<file path="src/rtl/snake_game_core.sv">
// snake_game_core
// Game-state engine for a 30x30 Snake game. It stores the snake body as a list
// of cell indices (col + row*GRID) and keeps the head column/row alongside, so
// that moves need no division. It also tracks the food cell, the score and the
// sticky won/lost flags, and answers per-cell display queries one cycle late.
// Ports:
//   master_clk     system clock, all state changes on its rising edge
//   rst            synchronous active-high reset
//   game_speed_clk slow square wave; each rising edge allows one step
//   direction      requested move: 0=left 1=right 2=up 3=down
//   index          cell queried by the display
//   score          food eaten since reset
//   won / lost     sticky game-over flags
//   is_snake       queried cell (previous cycle) holds a live segment
//   is_food        queried cell (previous cycle) holds valid food
module snake_game_core #(
  parameter int GRID     = 30,
  parameter int MAX_LEN  = 30,
  parameter int WIN      = 18,
  parameter int INIT_LEN = 3
) (
  input  logic       master_clk,
  input  logic       rst,
  input  logic       game_speed_clk,
  input  logic [1:0] direction,
  input  logic [9:0] index,
  output logic [9:0] score,
  output logic       won,
  output logic       lost,
  output logic       is_snake,
  output logic       is_food
);

  localparam logic [9:0] CELLS     = 10'(GRID * GRID);
  localparam logic [9:0] ROW_STEP  = 10'(GRID);
  localparam logic [4:0] EDGE      = 5'(GRID - 1);
  localparam logic [4:0] LEN_MAX   = 5'(MAX_LEN);
  localparam logic [9:0] WIN_SCORE = 10'(WIN);

  logic       spd_q, spd_d, step_q, step_d;
  logic [9:0] seg_q [MAX_LEN];
  logic [9:0] seg_d [MAX_LEN];
  logic [4:0] head_col_q, head_col_d, head_row_q, head_row_d, len_q, len_d;
  logic [1:0] last_dir_q, last_dir_d;
  logic [9:0] food_q, food_d, score_q, score_d, lfsr_q, lfsr_d;
  logic       food_valid_q, food_valid_d, won_q, won_d, lost_q, lost_d;
  logic       is_snake_q, is_snake_d, is_food_q, is_food_d;

  logic [1:0] mv_dir;
  logic [4:0] nh_col, nh_row;
  logic [9:0] nh_idx, cand;
  logic       off_grid, grow, self_hit, cand_hit, snake_hit;

  // Candidate move: resolve reversal, detect wall exit, food and self collision.
  always_comb begin
    // A request to reverse is ignored; the snake keeps its last heading.
    if (direction == (last_dir_q ^ 2'd1)) mv_dir = last_dir_q;
    else                                  mv_dir = direction;
    off_grid = 1'b0;
    nh_col   = head_col_q;
    nh_row   = head_row_q;
    nh_idx   = seg_q[0];
    case (mv_dir)
      2'd0: begin off_grid = (head_col_q == 5'd0); nh_col = head_col_q - 5'd1; nh_idx = seg_q[0] - 10'd1;    end
      2'd1: begin off_grid = (head_col_q == EDGE); nh_col = head_col_q + 5'd1; nh_idx = seg_q[0] + 10'd1;    end
      2'd2: begin off_grid = (head_row_q == 5'd0); nh_row = head_row_q - 5'd1; nh_idx = seg_q[0] - ROW_STEP; end
      2'd3: begin off_grid = (head_row_q == EDGE); nh_row = head_row_q + 5'd1; nh_idx = seg_q[0] + ROW_STEP; end
      default: begin off_grid = 1'b1; end
    endcase
    grow = food_valid_q && !off_grid && (nh_idx == food_q);
    // Without growth the tail vacates its cell this step, so it cannot be hit.
    self_hit = 1'b0;
    for (int i = 0; i < MAX_LEN; i++) begin
      self_hit = self_hit | ((seg_q[i] == nh_idx) &&
                 (((5'(i) + 5'd1) < len_q) || (grow && (5'(i) < len_q))));
    end
  end

  // Food respawn candidate and display query hits against live segments.
  always_comb begin
    if (lfsr_q >= CELLS) cand = lfsr_q - CELLS;
    else                 cand = lfsr_q;
    cand_hit  = 1'b0;
    snake_hit = 1'b0;
    for (int i = 0; i < MAX_LEN; i++) begin
      cand_hit  = cand_hit  | ((5'(i) < len_q) && (seg_q[i] == cand));
      snake_hit = snake_hit | ((5'(i) < len_q) && (seg_q[i] == index));
    end
    is_snake_d = (index < CELLS) && snake_hit;
    is_food_d  = (index < CELLS) && food_valid_q && (food_q == index) && !snake_hit;
  end

  // Next-state: tick detection, step execution, food respawn, LFSR.
  always_comb begin
    spd_d        = game_speed_clk;
    step_d       = game_speed_clk & ~spd_q;
    lfsr_d       = {lfsr_q[8:0], lfsr_q[9] ^ lfsr_q[6]};
    seg_d        = seg_q;
    head_col_d   = head_col_q;
    head_row_d   = head_row_q;
    len_d        = len_q;
    last_dir_d   = last_dir_q;
    food_d       = food_q;
    food_valid_d = food_valid_q;
    score_d      = score_q;
    won_d        = won_q;
    lost_d       = lost_q;
    if (step_q && !won_q && !lost_q) begin
      if (off_grid || self_hit) begin
        lost_d = 1'b1;
      end else begin
        for (int i = MAX_LEN - 1; i > 0; i--) seg_d[i] = seg_q[i - 1];
        seg_d[0]   = nh_idx;
        head_col_d = nh_col;
        head_row_d = nh_row;
        last_dir_d = mv_dir;
        if (grow) begin
          if (len_q == LEN_MAX) len_d = len_q;
          else                  len_d = len_q + 5'd1;
          score_d      = score_q + 10'd1;
          food_valid_d = 1'b0;
          if ((score_q + 10'd1) == WIN_SCORE) won_d = 1'b1;
          else                                won_d = won_q;
        end else begin
          len_d = len_q;
        end
      end
    end else begin
      lost_d = lost_q;
    end
    // food_valid_q low means no grow can happen this cycle, so no conflict.
    if (!food_valid_q && !cand_hit) begin
      food_d       = cand;
      food_valid_d = 1'b1;
    end else begin
      food_d = food_d;
    end
  end

  // State registers with synchronous reset to the opening position.
  always_ff @(posedge master_clk) begin
    if (rst) begin
      spd_q        <= 1'b0;
      step_q       <= 1'b0;
      for (int i = 0; i < MAX_LEN; i++) seg_q[i] <= 10'd0;
      seg_q[0]     <= 10'(4 + 14 * GRID);
      seg_q[1]     <= 10'(3 + 14 * GRID);
      seg_q[2]     <= 10'(2 + 14 * GRID);
      head_col_q   <= 5'd4;
      head_row_q   <= 5'd14;
      len_q        <= 5'(INIT_LEN);
      last_dir_q   <= 2'd1;
      food_q       <= 10'(20 + 14 * GRID);
      food_valid_q <= 1'b1;
      score_q      <= 10'd0;
      won_q        <= 1'b0;
      lost_q       <= 1'b0;
      is_snake_q   <= 1'b0;
      is_food_q    <= 1'b0;
      lfsr_q       <= 10'h2A5;
    end else begin
      spd_q        <= spd_d;
      step_q       <= step_d;
      seg_q        <= seg_d;
      head_col_q   <= head_col_d;
      head_row_q   <= head_row_d;
      len_q        <= len_d;
      last_dir_q   <= last_dir_d;
      food_q       <= food_d;
      food_valid_q <= food_valid_d;
      score_q      <= score_d;
      won_q        <= won_d;
      lost_q       <= lost_d;
      is_snake_q   <= is_snake_d;
      is_food_q    <= is_food_d;
      lfsr_q       <= lfsr_d;
    end
  end

  assign score    = score_q;
  assign won      = won_q;
  assign lost     = lost_q;
  assign is_snake = is_snake_q;
  assign is_food  = is_food_q;

endmodule

</file>
<file path="config.mk">
export PLATFORM = asap7
export DESIGN_NAME = snake_game_core
export DESIGN_NICKNAME = d
export VERILOG_FILES = /design/src/rtl/snake_game_core.sv
export SDC_FILE = /design/constraint.sdc
export NUM_CORES = 1
export LEC_CHECK = 0
export BUFFER_PORTS_ARGS = -buffer_cell BUFx2_ASAP7_75t_R
export CORE_ASPECT_RATIO = 0.5
export CORE_MARGIN = 0.5
export CORE_UTILIZATION = 41
export CORNER = BC
export DETAILED_ROUTE_END_ITERATION = 12
export PLACE_DENSITY = 0.68
export SLEW_MARGIN = 40
export SYNTH_ARGS = -nofsm -noshare
export SYNTH_HDL_FRONTEND = slang
export SYNTH_SLANG_ARGS = --single-unit
</file>
<file path="constraint.sdc">
# times in ps, capacitances in fF
create_clock -name master_clk -period 1825 [get_ports master_clk]
set_input_delay 365 -clock master_clk [delete_from_list [all_inputs] [get_ports master_clk]]
set_output_delay 365 -clock master_clk [all_outputs]
set_load 1 [all_outputs]
</file>
==> run metrics, run 1 <==
CTS Buf Count 20; fin crit period 1223 ps; setup skew after layout 8.269 ps; Avg Inst Size Synth 0.1324 sq um; first-pass GRT wire length 17450 um; ANT cells 0; dpl cells 3230; vias in the first global route 26310; wl on M2 4532 um; CTS Sinks 354; routed wl M3 6020 um; Slew HR 38.11%; die area 1133 sq um; total track usage 12.86%; Final Cycle Share 67.01%; Chip Height 24.05 um; 1st-iter DRT viols 833; Setup WS post-layout 602.0 ps; PwrDens 2367 nW/um^2; Reg clk slew, reported paths 14 ps; fin cells 3279; Area after DPL 421.7 sq um; cts hold-fix bufs 0; # nets final 3073; post-CTS setup buffer count 0; num ports 29; DRT antenna net count 0; clk buf depth 3; initial cell density of the core 41.22%; worst slew pin tran 198.1 ps; H-Tree Level Count 1; register area 103.2 sq um; CTS tree built; setup TNS 0 ps; std cell rows 85; wire per inst 3.856 um; register bit total from synthesis 354; Die Width 47.10 um; first drt pass iteration count 4; Final Slew Violations 0; vias 31690; post-synthesis cell type count 49; worst hold-check path type register to register; Worst setup SP type input pin; RSZ-0062 raised after global routing false; VDD IR max 0.0009720 V; Skew-Pair Late Insertion Delay 68 ps; post-synth net total 3309; Crit. End Element register; ys async rst share 0%; Hold WS 32.68 ps; Finished Cell Area 437.2 sq um; Post-synth top flop DFFHQNx1; area of the multi-input gates 293.9 sq um; Core Area 1057 sq um; status finished, final reports clean; DP HPWL 8284 um; Ys Warns 1; Syn Std Cell Area 435.7 sq um; Syn-to-layout area delta 0.3447%; gr ovfl total 0; Syn Inst Count 3290; WL M4 1738 um; cts repair resizes 0; WP data required 1878 ps; drt total wl 12640 um; kind of critical path input pin to register; largest net degree at the start of global routing 149; Seq/Total Area, Yosys 23.69%; drt drc 0; fmax 817.7 MHz; pre-CTS setup slack 599.8 ps; Leakage 0.3298 uW; max-cap viol count 0; final setup violation count 0; share of cells above drive strength 1 46.44%; PortBufs 28; gpl congestion 0.6353; CP max FO 60; root buf cell BUFx16f; FILL cells 4783; vias per std cell 9.663; Critical Path AT 1276 ps; Final Hold Fails 0
## critical path, cell delays in order
cell and delay [ps]:
BUFx2 40, INVx1 89, OA21x2 35, INVx2 19, FAx1 52, XNOR2x2 35
INVx1 7, AND3x1 19, OA31x2 83, XNOR2x2 41, OR5x1 17, OR3x1 35
OR3x1 44, AO31x2 30, AND5x1 31, AND4x2 45, NAND2x2 36, BUFx16f 29
BUFx6f 25, BUFx16f 21, BUFx16f 35, NAND2x1 19, OA211x2 22
## kinds of logic after synthesis
logic type      after synthesis  synth area share (%)
simple gates                886                 19.68
fa+ha+maj                     4                0.1874
flops                       354                 23.69
compound gates              589                 15.48
xor+xnor                    872                 32.11
buf+inv                     585                 8.861
## Yosys cell counts (7+ instances only)
cell,count,area (sq um)
OAI22x1,10,1.458
INVx1,249,10.89
OA21x2,36,3.674
BUFx4f,9,1.050
XNOR2x2,695,111.5
OAI21x1,12,1.400
AND4x1,95,9.696
AO22x1,10,1.312
AND2x2,42,3.674
AOI21x1,23,2.683
AOI211x1,7,1.225
OA33x2,8,1.166
XOR2x2,174,27.91
BUFx6f,7,1.021
BUFx2,290,21.14
NAND3x1,14,2.245
NOR2x1,58,5.074
OR4x1,114,11.63
AO221x1,10,1.458
OR3x1,51,4.461
OR2x2,23,2.012
AND3x1,67,5.861
OA211x2,301,35.11
DFFHQNx1,354,103.2
OR5x1,65,7.582
NAND2x1,300,26.24
NOR3x1,7,1.123
BUFx3,17,1.487
BUFx12f,11,2.887
AND5x1,43,5.016
AO21x1,138,12.07
AO32x1,7,0.8165
## power by group
part / switching [uW] / internal, uW / total [uW]
Combinational: 155 / 232 / 387
Sequential: 36.7 / 320 / 357
Clock: 114 / 177 / 291
Total: 306 / 729 / 1040
## area by class of cell
cell class	count	share of cell area, %
multi-input cells	2351	67.23
flip-flops and latches	354	23.61
repair buffers	76	2.681
inverters	251	2.528
clock buffers	32	2.491
well taps	213	1.421
clock inverters	2	0.04002
## through the flow
step / power, uW / utilization, %
floorplan: 704.3 / -
global placement: 738.3 / 39.59
detailed placement: 742.7 / 39.89
CTS: 1024 / 40.94
global route: 1049 / 41.36
finish: 1035 / 41.36
## registers in the layout, summed over array words and instances, names as in the netlist, 2 cells and up
name / cells
last_dir_q: 2
len_q: 5
food_q: 10
lfsr_q: 10
score: 10
head_row_q: 5
head_col_q: 5
seg_q: 300
## layout by cell type (no fill, tap or decap), types with 6 or more instances in the layout
cell type,instances
BUFx3,18
INVx1,248
OA33x2,8
XNOR2x2,695
OR4x1,114
AOI21x1,23
OAI22x1,10
BUFx2,31
OR3x1,51
NAND3x1,14
AO22x1,10
NAND2x1,300
OA211x2,301
OA21x2,36
NOR3x1,7
AO221x1,10
AND3x1,66
AND2x2,42
OAI21x1,12
BUFx12,8
NOR2x1,58
OR5x1,65
BUFx16f,19
BUFx12f,6
AO21x1,138
AND4x1,94
AO31x2,6
AND5x1,43
BUFx24,19
XOR2x2,174
OR2x2,23
AO32x1,7
DFFHQNx1,354
AOI211x1,7
## path summary, 6_finish.rpt
path                 start    endpoint  slack, ps  depth (start not counted)
max           direction[1]  seg_q[177]        602                         23
min                  spd_q      step_q         33                          1
max reg2reg  last_dir_q[1]  seg_q[177]        948                         23
min reg2reg          spd_q      step_q         33                          1
## per-layer routing
| metal | part of all wire [%] | up-vias | global-route usage [%] |
|---|---|---|---|
| M1 | - | 10720 | - |
| M2 | 36 | 18020 | 30.13 |
| M3 | 48 | 2658 | 25.79 |
| M4 | 14 | 274 | 4.166 |
| M5 | 2.7 | 10 | 2.293 |
| M6 | 0.040 | 2 | 0.005586 |
| M7 | 0.063 | - | 0.009835 |
No activity file was read; power rests on OpenSTA's default activity.
==> run 2, diff against run 1 <==
--- a/config.mk
+++ b/config.mk
@@ -11,7 +11,7 @@
 export CORE_UTILIZATION = 41
 export CORNER = BC
 export DETAILED_ROUTE_END_ITERATION = 12
-export PLACE_DENSITY = 0.68
+export PLACE_DENSITY = 0.7
 export SLEW_MARGIN = 40
 export SYNTH_ARGS = -nofsm -noshare
 export SYNTH_HDL_FRONTEND = slang
==> constraint.sdc (replaced) <==
# times in ps, capacitances in fF
create_clock -name master_clk -period 1050 [get_ports master_clk]
set_input_delay 210 -clock master_clk [delete_from_list [all_inputs] [get_ports master_clk]]
set_output_delay 210 -clock master_clk [all_outputs]
set_load 1 [all_outputs]
==> run 2 against run 1 <==
  * Global-route usage fell by 0.14 points
  * Final cell count rose by 0.34%
  * First-iteration DRC count rose by 3.1%
  * Setup slack got worse by 470 ps
  * Utilization fell by 0.16 points
  * Routed wire length fell by 1.3%
  * Clock power rose by 63%
  * Design area fell by 0.38%
  * Via count barely moved
  * Sequential share of layout area rose by 0.089 points
  * Register-to-register slack got worse by 690 ps
  * Clock skew rose by 1.0 ps
==> run metrics, run 2 (synthesis results as in run 1) <==
Hold Crit Depth 1 (unchanged); max-cap viol count 0 (unchanged); cts repair resizes 0 (unchanged); Final Cycle Share 87.53%; CTS Sinks 354 (unchanged); ANT cells 0 (unchanged); RSZ-0062 raised after global routing false; pre-CTS setup slack 105.4 ps (-494.4 ps); PortBufs 28 (unchanged); GR Layer Usage M3 25.42% (-0.37 points); worst setup path end score[5]; CTS Buf Count 20 (unchanged); CTS tree built; vias 31720 (+0.092%); max FFs per register 300 (unchanged); H-Tree Level Count 1 (unchanged); WP data required 1103 ps (-775 ps); Leakage 0.3266 uW (-0.97%); num ports 29 (unchanged); setup TNS 0 ps (unchanged); M2 Use GR 29.54% (-0.60 points); worst setup path startpoint direction[1]; R2R depth 22 (-4.3%); setup skew after layout 9.274 ps (+1.005 ps); first drt pass iteration count 4 (unchanged); die area 1133 sq um (unchanged); drt total wl 12480 um (-1.3%); 1st-iter DRT viols 859 (+3.1%); Final Hold Fails 0 (unchanged); # nets final 3085 (+0.39%); M4 Usage GRT 4.449% (+0.28 points); fmax 1088 MHz; Skew-Pair Late Insertion Delay 68 ps (about the same); Critical Path AT 972 ps (-304 ps); post-CTS setup buffer count 0 (unchanged); first-pass GRT wire length 17370 um (-0.49%); worst slew pin tran 245.1 ps (+47.05 ps); root buf cell BUFx16f; total track usage 12.72% (-0.14 points); Setup WS post-layout 131.0 ps (-471.0 ps); initial cell density of the core 41.22% (unchanged); Syn-to-layout area delta -0.03351%; final core occ 41.20% (-0.16 points); CP max FO 63 (+5.0%); Die Width 47.10 um (unchanged); Biggest register seg_q; gr ovfl total 0 (unchanged); commonest non-fill, non-tap cell in the layout XNOR2x2; DRT antenna net count 0 (unchanged); Final Slew Violations 0 (unchanged); share of cells above drive strength 1 46.64% (+0.19 points); VDD IR max 0.001799 V (+85%); Chip Height 24.05 um (unchanged); Slew HR 23.40% (-15 points); Core Area 1057 sq um (unchanged); largest net degree at the start of global routing 137 (-8.1%); cts hold-fix bufs 0 (unchanged); commonest cells after routing, fill and taps aside XNOR2x2 (695), DFFHQNx1 (354), OA211x2 (301); status finished, final reports clean; gpl congestion 0.6368 (+0.24%); GR peak layer M2; kind of critical path input pin to register; Crit. End Element register; drt drc 0 (unchanged); vias per std cell 9.640 (-0.24%); RR Startpoint last_dir_q[1]; Reg clk slew, reported paths 14 ps (about the same); DP HPWL 8222 um (-0.75%); reg-to-reg endpoint score[5]; PwrDens 4041 nW/um^2 (+71%); worst hold-check path type register to register; fin crit period 919.0 ps; wire per inst 3.793 um (-1.6%); Worst setup SP type input pin; Hold WS 32.94 ps (+0.2573 ps); std cell rows 85 (unchanged); vias in the first global route 26520 (+0.79%); final setup violation count 0 (unchanged); clk buf depth 3 (unchanged); internal reg-to-reg setup slack 262 ps (-686 ps)
-- run 2: worst min path at each step --
stage,endpoint,slack (ps),from
after floorplan,step_q,32,spd_q
after CTS,step_q,33,spd_q
after global routing,step_q,33,spd_q
final,step_q,33,spd_q
after detailed placement,step_q,33,spd_q
after global placement,step_q,32,spd_q
-- run 2: area by class of cell --
type	count	area [sq um]
clock buffers	29	9.710
clock inverters	4	0.3791
fillers	4676	621.5
inverters	251	11.05
multi-input cells	2351	293.9
flip-flops and latches	354	103.2
well taps	213	6.211
repair buffers	88	11.05
-- run 2: critical path, stage by stage --
cell and delay (ps):
BUFx2 44, INVx1 38, AO21x1 47, FAx1 60, XNOR2x2 35, XNOR2x2 26, NAND2x1 20, AND2x2 63
XOR2x2 48, AND5x1 26, AND5x1 33, OA211x2 23, AOI221x1 17, AND5x1 23, AND4x2 30, BUFx6f 30
AND5x1 59, NAND3x1 19, AND3x1 19
-- run 2: through the flow --
stage,cell area (sq um),total power [uW],std cells
floorplan,435.7,1224,3290
global placement,421.1,1280,3241
detailed placement,422.6,1287,3247
CTS,432.7,1742,3280
global route,435.6,1786,3290
finish,435.6,1760,3290
-- run 2: routing by layer --
layer  vias to the layer above  routed length [um]  part of all wire [%]
M2                       17760                4301                    34
M5                          18                 374                   3.0
M1                       10740                   -                     -
M7                           -                   0                     0
M3                        2880                5869                    47
M6                           0                  30                  0.24
M4                         316                1904                    15
-- run 2: power breakdown --
group | total (uW) | switching [uW] | internal, uW
clock network | 473 | 198 | 275
logic | 667 | 268 | 399
registers | 620 | 63.7 | 556
==> run 3, diff against run 2 <==
--- a/config.mk
+++ b/config.mk
@@ -5,13 +5,13 @@
 export SDC_FILE = /design/constraint.sdc
 export NUM_CORES = 1
 export LEC_CHECK = 0
-export BUFFER_PORTS_ARGS = -buffer_cell BUFx2_ASAP7_75t_R
 export CORE_ASPECT_RATIO = 0.5
 export CORE_MARGIN = 0.5
-export CORE_UTILIZATION = 41
+export CORE_UTILIZATION = 59
 export CORNER = BC
 export DETAILED_ROUTE_END_ITERATION = 12
-export PLACE_DENSITY = 0.7
+export DONT_BUFFER_PORTS = 1
+export PLACE_DENSITY = 0.9
 export SLEW_MARGIN = 40
 export SYNTH_ARGS = -nofsm -noshare
 export SYNTH_HDL_FRONTEND = slang
==> run 3 against run 2 <==
  * Utilization is 17 points higher
  * Via count is 0.28% higher
  * Count of clock-buffer cells in the layout is 1 lower
  * Combinational power is 3.9% lower
  * Fmax is 2.9% higher
  * Setup slack better by 26 ps
  * Critical path type unchanged
==> run metrics, run 3 (synthesis results as in run 1) <==
CTS tree built; 1st-iter DRT viols 1029 (+20%); DP HPWL 7701 um (-6.3%); Syn-to-layout area delta -2.269%; Area after DPL 417.7 sq um (-1.2%); die area 797.2 sq um (-30%); fmax 1119 MHz (+2.9%); first-pass GRT wire length 16580 um (-4.5%); final setup violation count 0 (unchanged); commonest cells after routing, fill and taps aside XNOR2x2 (695), DFFHQNx1 (354), OA211x2 (301); drt total wl 11640 um (-6.7%); worst hold-check path type register to register; Chip Height 20.22 um (-16%); drt drc 0 (unchanged); Core Area 735.0 sq um (-30%); clk buf depth 3 (unchanged); Finished Cell Area 425.8 sq um (-2.2%); max FFs per register 300 (unchanged); wire per inst 3.631 um (-4.3%); Final Cycle Share 85.09% (-2.4 points); num ports 29 (unchanged); vias 31800 (+0.28%); H-Tree Level Count 1 (unchanged); setup skew after layout 9.285 ps (+0.01092 ps); DRT antenna net count 0 (unchanged); CP max FO 60 (-4.8%); root buf cell BUFx8; pre-CTS setup slack 123.5 ps (+18.12 ps); Skew-Pair Late Insertion Delay 72 ps (+5 ps); Slew HR 32.04% (+8.6 points); max-cap viol count 0 (unchanged); worst slew pin tran 217.5 ps (-27.65 ps); CTS Sinks 354 (unchanged); kind of critical path input pin to register; Reg clk slew, reported paths 20 ps (+7 ps); gr ovfl total 0 (unchanged); commonest non-fill, non-tap cell in the layout XNOR2x2; fin crit period 893.4 ps (-25.59 ps); RSZ-0062 raised after global routing false; post-CTS setup buffer count 0 (unchanged); CTS Buf Count 19 (-5.0%); gpl congestion 0.6763 (+6.2%); cts repair resizes 0 (unchanged); Biggest register seg_q; Die Width 39.43 um (-16%); Critical Path AT 951 ps (-22 ps); Leakage 0.3181 uW (-2.6%); setup TNS 0 ps (unchanged); ANT cells 0 (unchanged); cts hold-fix bufs 0 (unchanged); PwrDens 3859 nW/um^2 (-4.5%); total chip power 1643 uW (-6.6%); total track usage 16.97% (+4.2 points); vias in the first global route 27420 (+3.4%); PortBufs 0 (-100%); largest net degree at the start of global routing 100 (-27%); initial cell density of the core 59.28% (+18 points); std cell rows 71 (-16%); Final Slew Violations 0 (unchanged); Final Hold Fails 0 (unchanged); vias per std cell 9.923 (+2.9%); status finished, final reports clean; # nets final 3034 (-1.7%); Worst setup SP type input pin; first drt pass iteration count 4 (unchanged); VDD IR max 0.001524 V (-15%); Setup WS post-layout 156.6 ps (+25.59 ps); Crit. End Element register; WP data required 1107 ps (+4 ps); share of cells above drive strength 1 45.75% (-0.88 points)
==> run 3: path summary, 6_finish.rpt <==
kind	startpoint	end	slack, ps	cells after the start
worst max-delay path	direction[1]	seg_q[166]	157	18
worst min-delay path	spd_q	step_q	32	1
worst max register to register	last_dir_q[1]	seg_q[166]	262	19
worst min register to register	spd_q	step_q	32	1
==> run 3: final cells by class <==
cell class / instances / area (sq um)
inverters: 251 / 11.07
clock inverters: 5 / 0.4374
well taps: 178 / 5.190
multi-input cells: 2351 / 293.9
clock buffers: 28 / 7.130
flip-flops and latches: 354 / 103.2
fillers: 3015 / 309.1
repair buffers: 38 / 4.841
==> run 3: metal layers <==
layer	part of all wire [%]	global-route usage, %	wire length (um)
M2	29	37.38	3363
M3	46	33.06	5317
M5	4.1	4.274	475
M7	0.060	0.07796	7
M4	21	7.950	2387
M6	0.75	0.4089	87
==> run 3: stage by stage <==
stage               util [%]  instances  hold WS [ps]
floorplan                  -       3290         31.89
global placement       56.71       3165         32.13
detailed placement     56.83       3169         32.18
CTS                    57.86       3202         32.40
global route           57.94       3205         32.92
finish                 57.94       3205         31.58
==> run 3: power breakdown <==
part           total (uW)  switching (uW)  internal (uW)  leakage, uW
Combinational         641             250            391        0.254
Sequential            619            63.5            556       0.0566
Clock                 383             191            192      0.00731
==> run 3: worst max-delay path, cell delays in order <==
cell	delay (ps)
INVx1	58
OA21x2	34
INVx2	18
FAx1	51
AND3x1	28
AOI21x1	7
AO32x1	25
OR3x1	28
OR2x2	64
XOR2x2	46
OR3x1	32
OR3x1	46
AO31x2	32
AND5x1	30
AND4x2	40
AND2x6	41
BUFx16f	28
OA211x2	38
